### config.mk
export PLATFORM = asap7
export DESIGN_NAME = uart_tx_arbiter
export DESIGN_NICKNAME = d
export VERILOG_FILES = /design/src/rtl/uart_tx_arbiter.sv
export SDC_FILE = /design/constraint.sdc
export NUM_CORES = 1
export LEC_CHECK = 0
export BUFFER_PORTS_ARGS = -buffer_cell BUFx2_ASAP7_75t_R
export CORE_MARGIN = 1.2
export CORE_UTILIZATION = 50
export CORNER = WC
export DETAILED_ROUTE_END_ITERATION = 16
export GPL_TIMING_DRIVEN = 0
export PLACE_DENSITY = 0.79
export SYNTH_ARGS = -nofsm -noshare
export SYNTH_HDL_FRONTEND = slang
export SYNTH_SLANG_ARGS = --single-unit
### constraint.sdc
# times in ps, capacitances in fF
create_clock -name clk -period 1320 [get_ports clk]
set_input_delay 264 -clock clk [delete_from_list [all_inputs] [get_ports clk]]
set_output_delay 264 -clock clk [all_outputs]
set_load 1 [all_outputs]
### src/rtl/uart_tx_arbiter.sv
// Round-robin arbiter sharing one UART byte transmitter among N_REQ producers,
// with optional packet lock and start/busy handshake sequencing per byte.
module uart_tx_arbiter #(
  parameter int N_REQ    = 4,
  parameter int GID_W    = 2,
  parameter int IDLE_GAP = 0,
  parameter int BUSY_TO  = 16
) (
  input  logic                 clk,
  input  logic                 rst,
  input  logic [N_REQ-1:0]     req_valid,
  input  logic [8*N_REQ-1:0]   req_data,
  input  logic [N_REQ-1:0]     req_last,
  output logic [N_REQ-1:0]     req_ready,
  output logic [7:0]           tx_data,
  output logic                 tx_start,
  input  logic                 tx_busy,
  output logic [GID_W-1:0]     grant_id,
  output logic                 locked,
  output logic                 busy,
  output logic                 err_timeout
);

  typedef enum logic [2:0] {
    S_IDLE,
    S_ISSUE,
    S_WAIT_BUSY,
    S_WAIT_DONE,
    S_GAP
  } state_t;

  localparam int CNT_MAX = (BUSY_TO > IDLE_GAP) ? BUSY_TO : IDLE_GAP;
  localparam int CNT_W   = $clog2(CNT_MAX + 1);
  localparam logic [CNT_W-1:0] BUSY_LAST = CNT_W'(BUSY_TO - 1);
  localparam logic [CNT_W-1:0] GAP_LAST  = CNT_W'(IDLE_GAP - 1);
  // With no gap configured the byte ends straight back in IDLE.
  localparam state_t POST_BYTE = (IDLE_GAP == 0) ? S_IDLE : S_GAP;

  state_t           state;
  logic [CNT_W-1:0] cnt;
  logic [7:0]       req_byte [N_REQ];
  logic             win_found;
  logic [GID_W-1:0] win_id;
  logic [GID_W-1:0] scan_id;

  always_comb begin
    for (int k = 0; k < N_REQ; k++) req_byte[k] = req_data[8*k +: 8];
  end

  // Scan from the farthest offset down so the requester just after the
  // previous grant is written last and therefore wins.
  always_comb begin
    // NOTE: every variable gets a default before any branch so no latch is inferred.
    win_found = 1'b0;
    win_id    = grant_id;
    scan_id   = grant_id;
    if (locked) begin
      win_found = req_valid[grant_id];
    end else begin
      for (int i = N_REQ; i >= 1; i--) begin
        scan_id = GID_W'((int'(grant_id) + i) % N_REQ);
        if (req_valid[scan_id]) begin
          win_found = 1'b1;
          win_id    = scan_id;
        end
      end
    end
  end

  // NOTE: all state and outputs use non-blocking assignment so every register
  // samples the pre-edge values regardless of statement order.
  always_ff @(posedge clk) begin
    if (rst) begin
      state       <= S_IDLE;
      cnt         <= '0;
      req_ready   <= '0;
      tx_data     <= 8'h00;
      tx_start    <= 1'b0;
      grant_id    <= GID_W'(N_REQ - 1);
      locked      <= 1'b0;
      busy        <= 1'b0;
      err_timeout <= 1'b0;
    end else begin
      tx_start    <= 1'b0;
      req_ready   <= '0;
      err_timeout <= 1'b0;
      unique case (state)
        S_IDLE: begin
          if (win_found) begin
            tx_data   <= req_byte[win_id];
            grant_id  <= win_id;
            tx_start  <= 1'b1;
            req_ready <= N_REQ'(1) << win_id;
            busy      <= 1'b1;
            state     <= S_ISSUE;
          end
        end
        S_ISSUE: begin
          locked <= !req_last[grant_id];
          cnt    <= CNT_W'(1);
          state  <= S_WAIT_BUSY;
        end
        S_WAIT_BUSY: begin
          if (tx_busy) begin
            state <= S_WAIT_DONE;
          end else if (cnt == BUSY_LAST) begin
            err_timeout <= 1'b1;
            locked      <= 1'b0;
            cnt         <= '0;
            busy        <= (POST_BYTE != S_IDLE);
            state       <= POST_BYTE;
          end else begin
            cnt <= cnt + CNT_W'(1);
          end
        end
        S_WAIT_DONE: begin
          if (!tx_busy) begin
            cnt   <= '0;
            busy  <= (POST_BYTE != S_IDLE);
            state <= POST_BYTE;
          end
        end
        S_GAP: begin
          if (cnt == GAP_LAST) begin
            busy  <= 1'b0;
            state <= S_IDLE;
          end else begin
            cnt <= cnt + CNT_W'(1);
          end
        end
        default: begin
          busy  <= 1'b0;
          state <= S_IDLE;
        end
      endcase
    end
  end

endmodule
### asap7_excerpts/config.mk
# Excerpt of asap7/config.mk
# The design's config.mk overrides what is set with ?=.
export DONT_USE_CELLS          = *x1p*_ASAP7* *xp*_ASAP7*
export DONT_USE_CELLS          += SDF* ICG*
export IO_PLACER_H             ?= M4
export IO_PLACER_V             ?= M5
export MIN_ROUTING_LAYER       ?= M2
export MIN_CLK_ROUTING_LAYER   ?= M4
export MAX_ROUTING_LAYER       ?= M7
### asap7_excerpts/tech.lef
# Excerpt of asap7/lef/asap7_tech_1x_201209.lef
LAYER M2
  TYPE ROUTING ;
  DIRECTION HORIZONTAL ;
  WIDTH 0.018 ;
  PITCH 0.045 0.036 ;
END M2
LAYER M3
  TYPE ROUTING ;
  DIRECTION VERTICAL ;
  PITCH 0.036 ;
  WIDTH 0.018 ;
END M3
LAYER M4
  TYPE ROUTING ;
  DIRECTION HORIZONTAL ;
  PITCH 0.048 ;
  WIDTH 0.024 ;
END M4
LAYER M5
  TYPE ROUTING ;
  DIRECTION VERTICAL ;
  PITCH 0.048 ;
  WIDTH 0.024 ;
END M5
LAYER M6
  TYPE ROUTING ;
  DIRECTION HORIZONTAL ;
  PITCH 0.064 ;
  WIDTH 0.032 ;
END M6
LAYER M7
  TYPE ROUTING ;
  DIRECTION VERTICAL ;
  PITCH 0.064 ;
  WIDTH 0.032 ;
  TYPE ROUTING ;
  DIRECTION VERTICAL ;
END M7
# Excerpt of asap7/lef/asap7sc7p5t_28_R_1x_220121a.lef
SITE asap7sc7p5t
  CLASS CORE ;
  SIZE 0.054 BY 0.270 ;
END asap7sc7p5t
### asap7_excerpts/setRC.tcl
# Excerpt of asap7/setRC.tcl
# Resistance in kohm and capacitance in fF, per um of wire. Final timing uses extracted values instead.
set_layer_rc -layer M2 -resistance 4.62311E-02 -capacitance 1.84542E-01
set_layer_rc -layer M3 -resistance 3.63251E-02 -capacitance 1.53955E-01
set_layer_rc -layer M4 -resistance 2.03083E-02 -capacitance 1.89434E-01
set_layer_rc -layer M5 -resistance 1.93005E-02 -capacitance 1.71593E-01
set_layer_rc -layer M6 -resistance 1.18619E-02 -capacitance 1.76146E-01
set_layer_rc -layer M7 -resistance 1.25311E-02 -capacitance 1.47030E-01
set_wire_rc -signal -resistance 3.23151E-02 -capacitance 1.73323E-01
set_wire_rc -clock -resistance 5.13971E-02 -capacitance 1.44549E-01
### asap7_excerpts/cells.lib
/* Parts of the Liberty data used for synthesis and timing (excerpt, values as in the source). It
   holds, for a selection of cell families, the type with the most total area after synthesis of the
   first run. It also covers part of the worst setup path after layout of the first run. Some of
   that path's arcs have their delay table, with only the index points near the path's slews and
   loads. All files have the units and conditions of the first. Other cells, attributes and tables
   are omitted. */
/* asap7/lib/NLDM/asap7sc7p5t_INVBUF_RVT_SS_nldm_220122.lib.gz */
library (asap7sc7p5t_INVBUF_RVT_SS_nldm_211120) {
  delay_model : table_lookup;
  capacitive_load_unit (1,ff);
  leakage_power_unit : "1pW";
  time_unit : "1ps";
  voltage_unit : "1V";
  nom_temperature : 100;
  nom_voltage : 0.63;
  operating_conditions (PVT_0P63V_100C) {
    process : 1;
    temperature : 100;
    voltage : 0.63;
  }
  lu_table_template (delay_template_7x7_x1) {
    variable_1 : input_net_transition;
    variable_2 : total_output_net_capacitance;
  }
  cell (BUFx2_ASAP7_75t_R) {
    area : 0.0729;
    pin (Y) {
      direction : output;
      function : "A";
      max_capacitance : 92.16;
      timing () {
        related_pin : "A";
        timing_sense : positive_unate;
        timing_type : combinational;
        cell_rise (delay_template_7x7_x1) {
          index_1 ("5, 10");
          index_2 ("1.44, 2.88");
          values ( \
            "24.4071, 29.7048", \
            "26.3042, 31.6256" \
          );
        }
      }
    }
    pin (A) {
      direction : input;
      capacitance : 0.5065;
    }
  }
  cell (INVx1_ASAP7_75t_R) {
    area : 0.04374;
    pin (Y) {
      direction : output;
      function : "!A";
      max_capacitance : 46.08;
      timing () {
        related_pin : "A";
        timing_sense : negative_unate;
        timing_type : combinational;
        cell_fall (delay_template_7x7_x1) {
          index_1 ("20, 40");
          index_2 ("1.44, 2.88, 5.76");
          values ( \
            "17.2632, 24.2587, 38.2193", \
            "23.5335, 31.9242, 45.8725" \
          );
        }
      }
    }
    pin (A) {
      direction : input;
      capacitance : 0.578766;
    }
  }
}
/* asap7/lib/NLDM/asap7sc7p5t_OA_RVT_SS_nldm_211120.lib.gz */
library (asap7sc7p5t_OA_RVT_SS_nldm_211120) {
  lu_table_template (delay_template_7x7_x1) {
    variable_1 : input_net_transition;
    variable_2 : total_output_net_capacitance;
  }
  cell (OA21x2_ASAP7_75t_R) {
    area : 0.10206;
    leakage_power () {
      value : 2495.68;
    }
    pin (Y) {
      direction : output;
      function : "(A1 * B) + (A2 * B)";
      max_capacitance : 92.16;
      timing () {
        related_pin : "A2";
        timing_sense : positive_unate;
        timing_type : combinational;
        cell_fall (delay_template_7x7_x1) {
          index_1 ("10, 20");
          index_2 ("1.44, 2.88, 5.76");
          values ( \
            "37.5115, 42.8057, 51.4947", \
            "40.2472, 45.5464, 54.2292" \
          );
        }
      }
    }
    pin (A1) {
      direction : input;
      capacitance : 0.513005;
    }
    pin (A2) {
      direction : input;
      capacitance : 0.542924;
    }
    pin (B) {
      direction : input;
      capacitance : 0.531608;
    }
  }
}
/* asap7/lib/NLDM/asap7sc7p5t_SEQ_RVT_SS_nldm_220123.lib */
library (asap7sc7p5t_SEQ_RVT_SS_nldm_220123) {
  cell (DFFHQNx1_ASAP7_75t_R) {
    area : 0.2916;
    leakage_power () {
      value : 3148.24;
    }
    pin (QN) {
      direction : output;
      function : "IQN";
      max_capacitance : 46.08;
    }
    pin (CLK) {
      direction : input;
      capacitance : 0.446638;
    }
    pin (D) {
      direction : input;
      capacitance : 0.524726;
    }
    ff (IQN,IQNN) {
      clocked_on : "CLK";
      next_state : "!D";
    }
  }
}
/* asap7/lib/NLDM/asap7sc7p5t_SIMPLE_RVT_SS_nldm_211120.lib.gz */
library (asap7sc7p5t_SIMPLE_RVT_SS_nldm_211120) {
  lu_table_template (delay_template_7x7_x1) {
    variable_1 : input_net_transition;
    variable_2 : total_output_net_capacitance;
  }
  cell (AND2x2_ASAP7_75t_R) {
    area : 0.08748;
    leakage_power () {
      value : 2258.46;
    }
    pin (Y) {
      direction : output;
      function : "(A * B)";
      max_capacitance : 92.16;
    }
    pin (A) {
      direction : input;
      capacitance : 0.447496;
    }
    pin (B) {
      direction : input;
      capacitance : 0.490388;
    }
  }
  cell (AND4x2_ASAP7_75t_R) {
    area : 0.11664;
    pin (Y) {
      direction : output;
      function : "(A * B * C * D)";
      max_capacitance : 92.16;
      timing () {
        related_pin : "B";
        timing_sense : positive_unate;
        timing_type : combinational;
        cell_rise (delay_template_7x7_x1) {
          index_1 ("10, 20, 40");
          index_2 ("1.44, 2.88, 5.76");
          values ( \
            "51.2255, 58.6372, 70.6791", \
            "53.5712, 60.9657, 73.0195", \
            "58.2064, 65.751, 77.7386" \
          );
        }
      }
    }
    pin (A) {
      direction : input;
      capacitance : 0.551918;
    }
    pin (B) {
      direction : input;
      capacitance : 0.510145;
    }
    pin (C) {
      direction : input;
      capacitance : 0.506516;
    }
    pin (D) {
      direction : input;
      capacitance : 0.524189;
    }
  }
  cell (OR4x2_ASAP7_75t_R) {
    area : 0.11664;
    pin (Y) {
      direction : output;
      function : "(A) + (B) + (C) + (D)";
      max_capacitance : 92.16;
      timing () {
        related_pin : "C";
        timing_sense : positive_unate;
        timing_type : combinational;
        cell_fall (delay_template_7x7_x1) {
          index_1 ("10, 20, 40");
          index_2 ("2.88, 5.76, 11.52");
          values ( \
            "77.8912, 89.338, 107.65", \
            "79.7931, 91.2368, 109.485", \
            "83.1875, 94.6419, 112.905" \
          );
        }
      }
    }
    pin (A) {
      direction : input;
      capacitance : 0.552405;
    }
    pin (B) {
      direction : input;
      capacitance : 0.507768;
    }
    pin (C) {
      direction : input;
      capacitance : 0.505396;
    }
    pin (D) {
      direction : input;
      capacitance : 0.523285;
    }
  }
}
======== Yosys cells after proc, flatten, opt, wreduce, memory -nomap -nowiden ========
Cells that the tools add are included.
word-level totals
  register bits after elaboration ......... 26
  input port bits ......................... 43
  output and inout port bits .............. 18
  word-level logic and storage cells ...... 96
cells by class
  $add $sub $neg .......................... 5
  magnitude comparators ................... 6
  equal/unequal tests ..................... 13
  shift operators ......................... 1
  muxes and demuxes ....................... 45
  bitwise logic cells ..................... 5
  reduce and logical (&&, ||, !) cells .... 12
operators by type and width
  cell                                                         number
  2-to-1 mux 5 bit                                             4
  one-hot mux 5 bit (4 select lines)                           1
  2-to-1 mux 1 bit                                             18
  binary-select mux 8 bit (select 2 bit)                       1
  2-to-1 mux 8 bit                                             2
  less-than comparator 2 x 3 -> 1 bit (second input constant)  5
  2-to-1 mux 3 bit                                             5
  one-hot mux 3 bit (5 select lines)                           1
  binary-select mux 1 bit (select 2 bit)                       6
  != test 2 bit (second input constant)                        6
  2-to-1 mux 2 bit                                             5
  AND reduction 4 bit                                          2
  == test 3 x 2 -> 1 bit (second input constant)               2
  AND reduction 6 bit                                          1
  OR reduction 3 bit                                           2
  adder 5 x 1 -> 5 bit (second input constant)                 1
  == test 5 x 4 -> 1 bit (second input constant)               1
  == test 5 bit (second input constant)                        1
  one-hot mux 1 bit (5 select lines)                           1
  adder 2 x 1 -> 2 bit (second input constant)                 2
  adder 2 bit (second input constant)                          2
  inverter 1 bit                                               4
  nonzero test 4 bit                                           1
  left shift 1 x 2 -> 4 bit (first input constant)             1
  12 further kinds                                             12

======== Longest topological paths before layout ========
Gate-level depths: netlist of the first run.
  depth after elaboration ................. 12
  gate-level depth with buffers ........... 9
  gate-level depth less buffers ........... 6

======== Least setup slack after synthesis of the first run ========
No wires, ideal clock.
  path type ............................... input port to flip-flop
  start ................................... input port req_valid[1]
  end ..................................... register tx_data[0]
  setup time .............................. 30.0 ps
  arrival time ............................ 556.7 ps
  required time ........................... 1290.0 ps
  slack ................................... 733.3 ps
  stages on the path ...................... 7
  buffers on the path ..................... 1
  cell sequence ........................... INVx1 -> OA211x2 -> OA21x2 -> OR4x2 -> BUFx6f -> NAND2x1 -> AND4x2
on the way
  longest elaborated chain between the ends .. 11
  elaborated cells on any way between the ends .. 25
  those cells by class .................... mux (23); bitwise (1); reduce/logical (1)
RTL lines
  item                                                 line  source
  start: declaration                                   11    input logic [N_REQ-1:0] req_valid,
  binary-select mux 1 bit (select 2 bit)               62    if (req_valid[scan_id]) begin
  2-to-1 mux 1 bit (not written as such)               62
  2-to-1 mux 2 bit (4 in a row)                        62
  2-to-1 mux 2 bit                                     57    if (locked) begin
  inverter 2 -> 3 bit (not written as such)            90    tx_data <= req_byte[win_id];
  binary-select mux 8 bit (select 2 bit)               90
  2-to-1 mux 8 bit (not written as such) (2 in a row)  90
  end signal: assignment                               90
  end: declaration                                     15    output logic [7:0] tx_data,
Parallel ways exist; a longest one is shown, timed or not. The select of a mux whose other input is x is not followed.
A chain may end at the register's enable or synchronous reset.

======== Final worst setup path of the first run ========
Same ends and word-level chain as after synthesis.

======== Use of the excerpt's cells after synthesis of the first run ========
instances and area
  cell type                      number  total area (µm²)
  DFFHQNx1                       25      7.290
  AND2x2                         21      1.837
  OA21x2                         16      1.633
  INVx1                          28      1.225
  BUFx2                          7       0.510
  AND4x2                         4       0.467
  OR4x2                          1       0.117
  types not in the excerpt (23)  94      10.468
  all cells                      196     23.547

======== Worst setup path after layout of the first run, arc by arc ========
With extracted wires. A load is pins plus wire; the timer also models wire resistance, so a delay can differ from the table's value at that load.
launch
  path type ............................... input port to flip-flop
  arrival at the input port ............... 264.0 ps
arc by arc
  cell type  timing arc  edges         wire delay to the input (ps)  input slew (ps)  load capacitance (fF)  arc delay (ps)
  BUFx2      A -> Y      rise -> rise  0.0                           0.1              2.35                   25.8
  INVx1      A -> Y      rise -> fall  0.2                           23.2             2.44                   23.2
  OA211x2    A2 -> Y     fall -> fall  0.1                           29.9             0.58                   51.7
  OA21x2     A2 -> Y     fall -> fall  0.0                           19.9             0.68                   37.4
  OR4x2      C -> Y      fall -> fall  0.0                           13.8             5.47                   88.7
  BUFx6f     A -> Y      fall -> fall  0.2                           50.4             8.70                   44.3
  NAND2x1    B -> Y      fall -> rise  0.9                           23.9             0.70                   18.5
  AND4x2     B -> Y      rise -> rise  0.1                           27.4             0.63                   51.1
end of the path
  arrival time ............................ 606.2 ps
  required time ........................... 1370.8 ps
  slack ................................... 764.6 ps

==> run_results.csv, run 1 <==
group,metric,value,unit
clock_tree,cts_setup_buffers,0,
final_layout,final_area,29.61,um^2
global_route,grt_max_degree,14,
final_layout,syn2layout_area_growth,25.76,%
logic_synthesis,netlist_top_cells_count,"28 x INVx1, 25 x DFFHQNx1, 21 x AND2x2",
timing,final_max_slew_viol_count,0,
die,fp.dieW,9.262,um
drt,dr.first_iter.drc_count,20,
drt,vias,1867,
timing,fin_skew,6.945,ps
die,die_area,85.78,um^2
drt,routed_wl,462,um
run_status,outcome,"complete, no violations",
clock_tree,clkSinkCount,25,
clock_tree,cts_buffer_depth,2,
placed_design,place_congestion,0.5011,
worst_setup_path,rr_endpoint,"tx_data[1]",
logic_synthesis,synthArstFlopShare,0,%
clock_tree,clk_latency,72,ps
timing,hold_viol_final,0,
logic_synthesis,synth.ff_latch_count,25,
worst_setup_path,crit_type,"in -> reg",
timing,finalSetupViolations,0,
logic_synthesis,ys.flop_type,"DFFHQNx1",
clock_tree,path_clk_slew,60,ps
worst_setup_path,critPathMaxStageDelay,89,ps
final_layout,final_core_util,67.16,%
drt,dr.pass1.iters,2,
logic_synthesis,ys_top_cells_by_area,"DFFHQNx1 31%, AND2x2 7.8%, OA21x2 6.9%, INVx1 5.2%, OR4x1 4.8%",
worst_setup_path,critPathRequiredTime,1371,ps
placed_design,place_ws,684.4,ps
timing,fin_crit,555.4,ps
global_route,grt_pass1_wl,773,um
die,pin_count,61,
worst_hold_path,min_path_cells,1,
timing,tns,0,ps
worst_setup_path,cp.buffers_inverters,3,
clock_tree,cts-root-buf,"BUFx2",
final_layout,final_nets,304,
logic_synthesis,syn_nets,239,
timing,fin_crit_sh,42.08,%
drt,routedWlPerCell,1.500,um
worst_setup_path,critPathTopFamily,"simple AND/OR/NAND/NOR gates",
timing,slew_headroom,61.93,%
pwr,power_density,2516,nW/um^2
worst_hold_path,min_to,"cnt[3]",
timing,worst_pin_slew,121.8,ps
worst_hold_path,min_path_type,"reg -> reg",
logic_synthesis,yosysTopAreaCell,"DFFHQNx1",
die,fp.coreArea,44.09,um^2
logic_synthesis,synth-seq-area-share,30.96,%
worst_setup_path,crit_chain,"BUFx2 -> INVx1 -> OA211x2 -> OA21x2 -> OR4x2 -> BUFx6f -> NAND2x1 -> AND4x2",
timing,fmax,1800,MHz
flow_run,drv_cap,0,
final_layout,insertedDiodeCount,0,
placed_design,numPortBuffers,60,
timing,layout_setup_ws,764.6,ps
worst_hold_path,min_from,"cnt[3]",
placed_design,place_inst,304,
final_layout,drive_gt1_share,54.23,%
placed_design,place_area,29.32,um^2
worst_setup_path,cp-start-kind,"input pin",
drt,drcViolationCount,0,
final_layout,fillCellCount,249,
die,rows,24,
worst_setup_path,cp_max_fo,10,
logic_synthesis,yosysUniqueCellTypes,30,
worst_setup_path,r2r_start,"grant_id[1]",
global_route,overflow,0,
logic_synthesis,yosysMostFrequentCell,"INVx1",
drt,ant_nets,0,
logic_synthesis,yosysTopAreaCellShare,30.96,%
pwr,leakage,350.4,nW
die,start_util,53.41,%
logic_synthesis,synth_warnings,1,
worst_setup_path,reg2reg_depth,7,
logic_synthesis,syn_avg_cell_area,0.1201,um^2
placed_design,place_hpwl,377.9,um
clock_tree,cts_max_level,1,
final_layout,instances_no_fill,308,
worst_setup_path,worst-r2r-setup-slack,854,ps
worst_setup_path,cp.depth,8,
clock_tree,hold_buffers,0,
clock_tree,ctsResizeCount,0,
logic_synthesis,syn_inst,196,
clock_tree,cts_made_buffers,3,
die,die_h,9.262,um
logic_synthesis,syn_area,23.55,um^2
global_route,grt_usage,6.804,%
worst_setup_path,cp.arrival,606,ps
clock_tree,cts_tree,"built",
pwr,ir_worst_vdd,0.6421,mV
worst_setup_path,endpoint_kind,"flop",
worst_setup_path,slowest_stage,"OR4x2",
drt,via_per_inst,6.062,
worst_setup_path,cp-startpoint,"req_valid[1]",
global_route,grt_pass1_vias,1863,
timing,rsz0062_at_grt,"false",
## final cells by class
class / count / area, um^2 / share of cell area, %
Clock buffer: 4 / 0.2916 / 0.9847
Sequential cell: 25 / 7.290 / 24.62
Timing Repair Buffer: 60 / 4.374 / 14.77
Multi-Input combinational cell: 129 / 13.60 / 45.94
Tap cell: 48 / 1.400 / 4.727
Inverter: 30 / 1.356 / 4.579
Buffer: 12 / 1.298 / 4.382
## flip-flops by register name, indices dropped and copies added, names as in the netlist
signal       cells
busy             1
cnt              5
err_timeout      1
grant_id         2
locked           1
req_ready        4
state            2
tx_data          8
tx_start         1
## power by group
group	internal, mW	switching (mW)	leakage [nW]
combinational	0.0211	0.0199	277
clock	0.00241	0.00492	3.77
sequential	0.0237	0.00202	69.5
total	0.0473	0.0269	350
## cell families after synthesis
family,synth area share (%)
flip-flops,30.96
AND/OR/NAND/NOR,30.53
buffers and inverters,11.27
XOR/XNOR,0.6811
AO/OA/AOI/OAI,26.56
## per-layer routing
layer  global-route usage, %  wire length [um]  part of all wire (%)
M4                     2.064                42                   9.1
M5                     3.850                31                   6.7
M7                         0                 0                     0
M3                     12.34               195                    42
M2                     15.12               192                    42
M6                         0                 0                     0
## worst max path at each step
| stage | end | slack [ps] |
|---|---|---|
| after global placement | tx_data[0] | 686 |
| after detailed placement | tx_data[0] | 684 |
| after floorplan | tx_data[0] | 733 |
| after global routing | tx_data[0] | 760 |
| after CTS | tx_data[0] | 766 |
| final | tx_data[0] | 765 |
## cells in the final DEF, fill, tap and decap left out, types with 9 or more instances in the layout
master / netlist / layout
AND2x2: 21 / 21
AO21x1: 9 / 9
AOI21x1: 9 / 9
BUFx2: 7 / 71
DFFHQNx1: 25 / 25
INVx1: 28 / 28
NAND2x1: 10 / 10
OA211x2: 9 / 9
OA21x2: 16 / 16
OR4x1: 11 / 11
## per-stage QoR
stage | hold slack [ps] | total power, mW
2_1_floorplan | 75.57 | 0.05967
3_3_place_gp | 78.51 | 0.06798
3_5_place_dp | 79.32 | 0.06819
4_1_cts | 78.15 | 0.07499
5_1_grt | 81.86 | 0.07787
6_report | 77.78 | 0.07449
(Power assumes the default switching activity.)
==> run 2: changes to the inputs <==
- CORE_UTILIZATION: 50 -> 47
- PLACE_DENSITY: 0.79 -> 0.78
- clock period: 1320 -> 490 ps (I/O delays scaled with it)
==> run 2 against run 1 <==
Against the previous run:
- routed wire length is 6.7% higher
- clock power grew to 2.8 times the previous value
- final cell count is 0.65% higher
==> run_results.csv, run 2 (synthesis gave the netlist of run 1 again) <==
group,metric,value,unit
run_status,outcome,"complete, no violations",
worst_setup_path,slowest_stage,"DFFHQNx1",
final_layout,final_area,29.67,um^2
worst_setup_path,cp.buffers_inverters,2,
timing,fin_skew,5.675,ps
drt,routedWlPerCell,1.590,um
final_layout,largest_register_ffs,8,
timing,fmax,2129,MHz
final_layout,mostFrequentLayoutCells,"71 x BUFx2, 28 x INVx1, 25 x DFFHQNx1, 21 x AND2x2, 16 x OA21x2",
drt,routed_wl,493,um
flow_run,drv_cap,0,
clock_tree,cts_max_level,1,
final_layout,top_register,"tx_data",
global_route,m3_usage,12.49,%
clock_tree,clk_latency,74,ps
worst_setup_path,crit_chain,"BUFx6f -> OA211x2 -> OA21x2 -> OR4x2 -> BUFx6f -> NAND2x1 -> AND4x2",
clock_tree,clkSinkCount,25,
pwr,ir_worst_vdd,1.532,mV
global_route,gr-usage-m2,14.36,%
worst_setup_path,path_common_cell,"BUFx6f",
worst_setup_path,critPathRequiredTime,545,ps
worst_setup_path,critPathTopFamily,"simple AND/OR/NAND/NOR gates",
global_route,grt_usage,6.919,%
drt,dr.pass1.iters,3,
final_layout,final_nets,304,
drt,wl_m3,214,um
global_route,overflow,0,
global_route,m4_usage,2.207,%
drt,drcViolationCount,0,
drt,ant_nets,0,
pwr,leakage,350.4,nW
timing,rsz0062_at_grt,"false",
global_route,grt_pass1_wl,792,um
timing,slew_headroom,63.25,%
clock_tree,ctsResizeCount,0,
global_route,grt_max_degree,14,
timing,hold_viol_final,0,
worst_setup_path,critPathMaxStageDelay,105,ps
placed_design,place_area,29.38,um^2
placed_design,numPortBuffers,60,
drt,via_per_inst,6.152,
worst_setup_path,endpoint_kind,"flop",
drt,drt-m2-wl,192,um
final_layout,drive_gt1_share,54.23,%
timing,layout_setup_ws,20.20,ps
worst_setup_path,crit_type,"reg -> reg",
clock_tree,cts-root-buf,"BUFx2",
die,die_h,9.478,um
pwr,power_density,6812,nW/um^2
final_layout,insertedDiodeCount,0,
timing,tns,0,ps
timing,final_max_slew_viol_count,0,
die,rows,25,
final_layout,final_common_cell,"BUFx2",
worst_setup_path,cp_max_fo,10,
final_layout,largest_registers,"tx_data x8, cnt x5, req_ready x4",
timing,fin_crit,469.8,ps
die,die_area,89.83,um^2
clock_tree,cts_tree,"built",
final_layout,final_core_util,62.62,%
timing,fin_crit_sh,95.88,%
drt,m4WireLength,40,um
die,fp.dieW,9.478,um
die,start_util,49.69,%
global_route,busiest_layer,"M2",
die,fp.coreArea,47.39,um^2
placed_design,place_hpwl,392.8,um
timing,worst_pin_slew,117.6,ps
drt,vias,1907,
worst_hold_path,min_path_type,"in -> reg",
global_route,grt_pass1_vias,1859,
clock_tree,cts_made_buffers,3,
clock_tree,cts_setup_buffers,0,
clock_tree,cts_buffer_depth,2,
timing,hold-worst-slack,50.27,ps
clock_tree,hold_buffers,0,
clock_tree,path_clk_slew,66,ps
placed_design,place_ws,19.46,ps
die,pin_count,61,
worst_setup_path,cp.arrival,525,ps
worst_setup_path,cp-start-kind,"flop",
placed_design,place_congestion,0.5057,
final_layout,syn2layout_area_growth,26.00,%
timing,finalSetupViolations,0,
final_layout,fillCellCount,271,
drt,dr.first_iter.drc_count,38,
-- run 2: cell counts in the layout (fill, tap and decap cells not counted) --
Identical to the previous run, type by type.
-- run 2: power breakdown --
group | internal, mW | switching (mW)
logic | 0.0570 | 0.0547
registers | 0.0639 | 0.00550
clock network | 0.00650 | 0.0142
total | 0.127 | 0.0744
-- run 2: through the flow --
step           power [mW]  instances
2_1_floorplan      0.1603        196
3_3_place_gp       0.1826        306
3_5_place_dp       0.1836        306
4_1_cts            0.2025        310
5_1_grt            0.2103        310
6_report           0.2021        310
-- run 2: routing by layer --
| layer | up-vias | share of wire, % |
|---|---|---|
| M1 | 795 | - |
| M5 | 0 | 9.5 |
| M3 | 104 | 43 |
| M7 | - | 0 |
| M4 | 35 | 8.1 |
| M2 | 973 | 39 |
| M6 | 0 | 0 |
-- run 2: path summary, 6_finish.rpt --
check                           cells past startpoint          to         start  slack, ps
worst max-delay path                                7  tx_data[4]   grant_id[1]         20
worst min-delay path                                3  tx_data[5]  req_data[29]         50
worst max register to register                      7  tx_data[4]   grant_id[1]         20
worst min register to register                      1      cnt[4]        cnt[4]         79
-- run 2: area by class of cell --
class	instances	area (um^2)	share of cell area [%]
Buffer	12	1.298	4.373
Clock buffer	4	0.2916	0.9828
Inverter	30	1.356	4.570
Multi-Input combinational cell	129	13.60	45.85
Sequential cell	25	7.290	24.57
Tap cell	50	1.458	4.914
Timing Repair Buffer	60	4.374	14.74
-- run 2: worst register-to-register path, stage by stage (launching register included) --
cell and delay [ps]:
DFFHQNx1 105, BUFx6f 44, OA211x2 60, OA21x2 37, OR4x2 89, BUFx6f 46, NAND2x1 19, AND4x2 51
==> run 3: changes to the inputs <==
- CORE_ASPECT_RATIO: unset -> 1.5
- PLACE_DENSITY: 0.78 -> 0.88
==> run 3 against run 2 <==
Against the previous run:
- total power decreased by 0.20%
- final area increased by 1.2%
- clock skew increased by 0.68 ps
- register-to-register slack about the same
- critical endpoint is now tx_data[2]
- largest power group unchanged
==> run_results.csv, run 3 (synthesis gave the netlist of run 1 again) <==
group,metric,value,unit
final_layout,final_nets,304,
timing,fin_skew,6.350,ps
drt,dr.pass1.iters,2,
clock_tree,cts_made_buffers,3,
drt,drcViolationCount,0,
die,start_util,49.15,%
worst_setup_path,crit_type,"reg -> reg",
final_layout,fillCellCount,254,
worst_setup_path,worst-r2r-setup-slack,22,ps
worst_setup_path,crit_chain,"BUFx6f -> OA211x2 -> OA21x2 -> OR4x2 -> BUFx6f -> NAND2x1 -> AND4x2",
timing,fin_crit_sh,95.60,%
pwr,ir_worst_vdd,4.934,mV
worst_hold_path,min_to,"tx_data[7]",
timing,fmax,2135,MHz
worst_setup_path,cp-start-kind,"flop",
clock_tree,clkSinkCount,25,
final_layout,largest_registers,"tx_data x8, cnt x5, req_ready x4",
timing,fin_crit,468.4,ps
final_layout,syn2layout_area_growth,27.49,%
global_route,grt_pass1_wl,795,um
drt,wl_m3,241,um
final_layout,final_common_cell,"BUFx2",
worst_hold_path,min_from,"req_data[31]",
drt,ant_nets,0,
worst_setup_path,cp.buffers_inverters,2,
timing,finalSetupViolations,0,
worst_setup_path,rr_endpoint,"tx_data[2]",
die,fp.coreArea,47.91,um^2
final_layout,drive_gt1_share,54.23,%
clock_tree,hold_buffers,0,
global_route,grt_max_degree,14,
drt,m4WireLength,39,um
placed_design,place_hpwl,411.8,um
clock_tree,cts_setup_buffers,0,
worst_hold_path,min_path_cells,3,
placed_design,numPortBuffers,60,
drt,dr.first_iter.drc_count,42,
global_route,grt_usage,6.719,%
worst_setup_path,cp.arrival,522,ps
worst_setup_path,critPathTopFamily,"simple AND/OR/NAND/NOR gates",
timing,layout_setup_ws,21.55,ps
worst_setup_path,cp_max_fo,10,
drt,top_layer_used,"M5",
drt,routedWlPerCell,1.522,um
worst_setup_path,r2r_start,"grant_id[1]",
worst_setup_path,slowest_stage,"DFFHQNx1",
worst_hold_path,min_path_type,"in -> reg",
die,fp.dieW,8.179,um
worst_setup_path,endpoint_kind,"flop",
worst_setup_path,critPathMaxStageDelay,103,ps
worst_setup_path,reg2reg_depth,7,
flow_run,drv_cap,0,
drt,via_per_inst,5.817,
drt,vias,1873,
global_route,overflow,0,
clock_tree,cts-root-buf,"BUFx2",
clock_tree,cts_max_level,1,
clock_tree,ctsResizeCount,0,
final_layout,instances_no_fill,322,
timing,rsz0062_at_grt,"false",
timing,slew_headroom,61.85,%
final_layout,mostFrequentLayoutCells,"71 x BUFx2, 28 x INVx1, 25 x DFFHQNx1, 21 x AND2x2, 16 x OA21x2",
final_layout,top_register,"tx_data",
final_layout,largest_register_ffs,8,
pwr,leakage,350.4,nW
clock_tree,path_clk_slew,65,ps
die,pin_count,61,
timing,final_max_slew_viol_count,0,
drt,drt-m2-wl,163,um
placed_design,place_congestion,0.4862,
die,die_area,90.53,um^2
final_layout,insertedDiodeCount,0,
clock_tree,cts_tree,"built",
worst_setup_path,path_common_cell,"BUFx6f",
clock_tree,clk_latency,73,ps
die,rows,31,
placed_design,place_inst,318,
timing,hold_viol_final,0,
placed_design,place_ws,17.76,ps
worst_setup_path,critPathRequiredTime,543,ps
pwr,power_density,6719,nW/um^2
clock_tree,cts_buffer_depth,2,
die,die_h,11.07,um
timing,tns,0,ps
global_route,grt_pass1_vias,1884,
drt,routed_wl,490,um
run_status,outcome,"complete, no violations",
timing,worst_pin_slew,122.1,ps
run 3: cell counts in the layout (fill, tap and decap cells not counted):
No cell type changed its count.
run 3: metrics by stage:
step	hold WS (ps)	power (mW)	instance area (um^2)	util, %
4_1_cts	53.61	0.2024	30.02	62.66
3_3_place_gp	80.04	0.1825	29.73	62.05
6_report	52.67	0.2017	30.02	62.66
2_1_floorplan	75.57	0.1603	23.55	-
5_1_grt	52.88	0.2094	30.02	62.66
3_5_place_dp	81.27	0.1837	29.73	62.05
run 3: tightest hold or removal path, stage by stage:
cell	delay, ps
BUFx2	24
AOI21x1	16
AOI221x1	19
run 3: worst max path at each step:
| stage | start | to | slack [ps] | depth (start not counted) |
|---|---|---|---|---|
| after floorplan | grant_id[1] | tx_data[0] | 48 | 7 |
| after global placement | req_valid[3] | tx_data[2] | 19 | 8 |
| after detailed placement | req_valid[3] | tx_data[2] | 18 | 8 |
| after CTS | grant_id[1] | tx_data[2] | 21 | 7 |
| after global routing | grant_id[1] | tx_data[2] | 10 | 7 |
| final | grant_id[1] | tx_data[2] | 22 | 7 |
run 3: layer usage:
layer	vias up	global-route usage, %
M4	35	2.133
M1	795	-
M3	104	14.25
M2	939	12.04
M5	0	4.392
M7	-	0
M6	0	0
run 3: area by class of cell:
type / count / area, um^2 / area share, %
clock buffer: 4 / 0.2916 / 0.9713
inverter: 30 / 1.356 / 4.517
buffer: 12 / 1.298 / 4.322
tap: 62 / 1.808 / 6.022
sequential: 25 / 7.290 / 24.28
timing repair buffer: 60 / 4.374 / 14.57
multi-input combinational: 129 / 13.60 / 45.31
run 3: report_power, final:
part	total, mW	leakage (nW)	internal, mW	switching (mW)
combinational	0.112	277	0.0570	0.0546
sequential	0.0694	69.5	0.0639	0.00547
clock	0.0204	3.77	0.00650	0.0139
total	0.202	350	0.127	0.0740
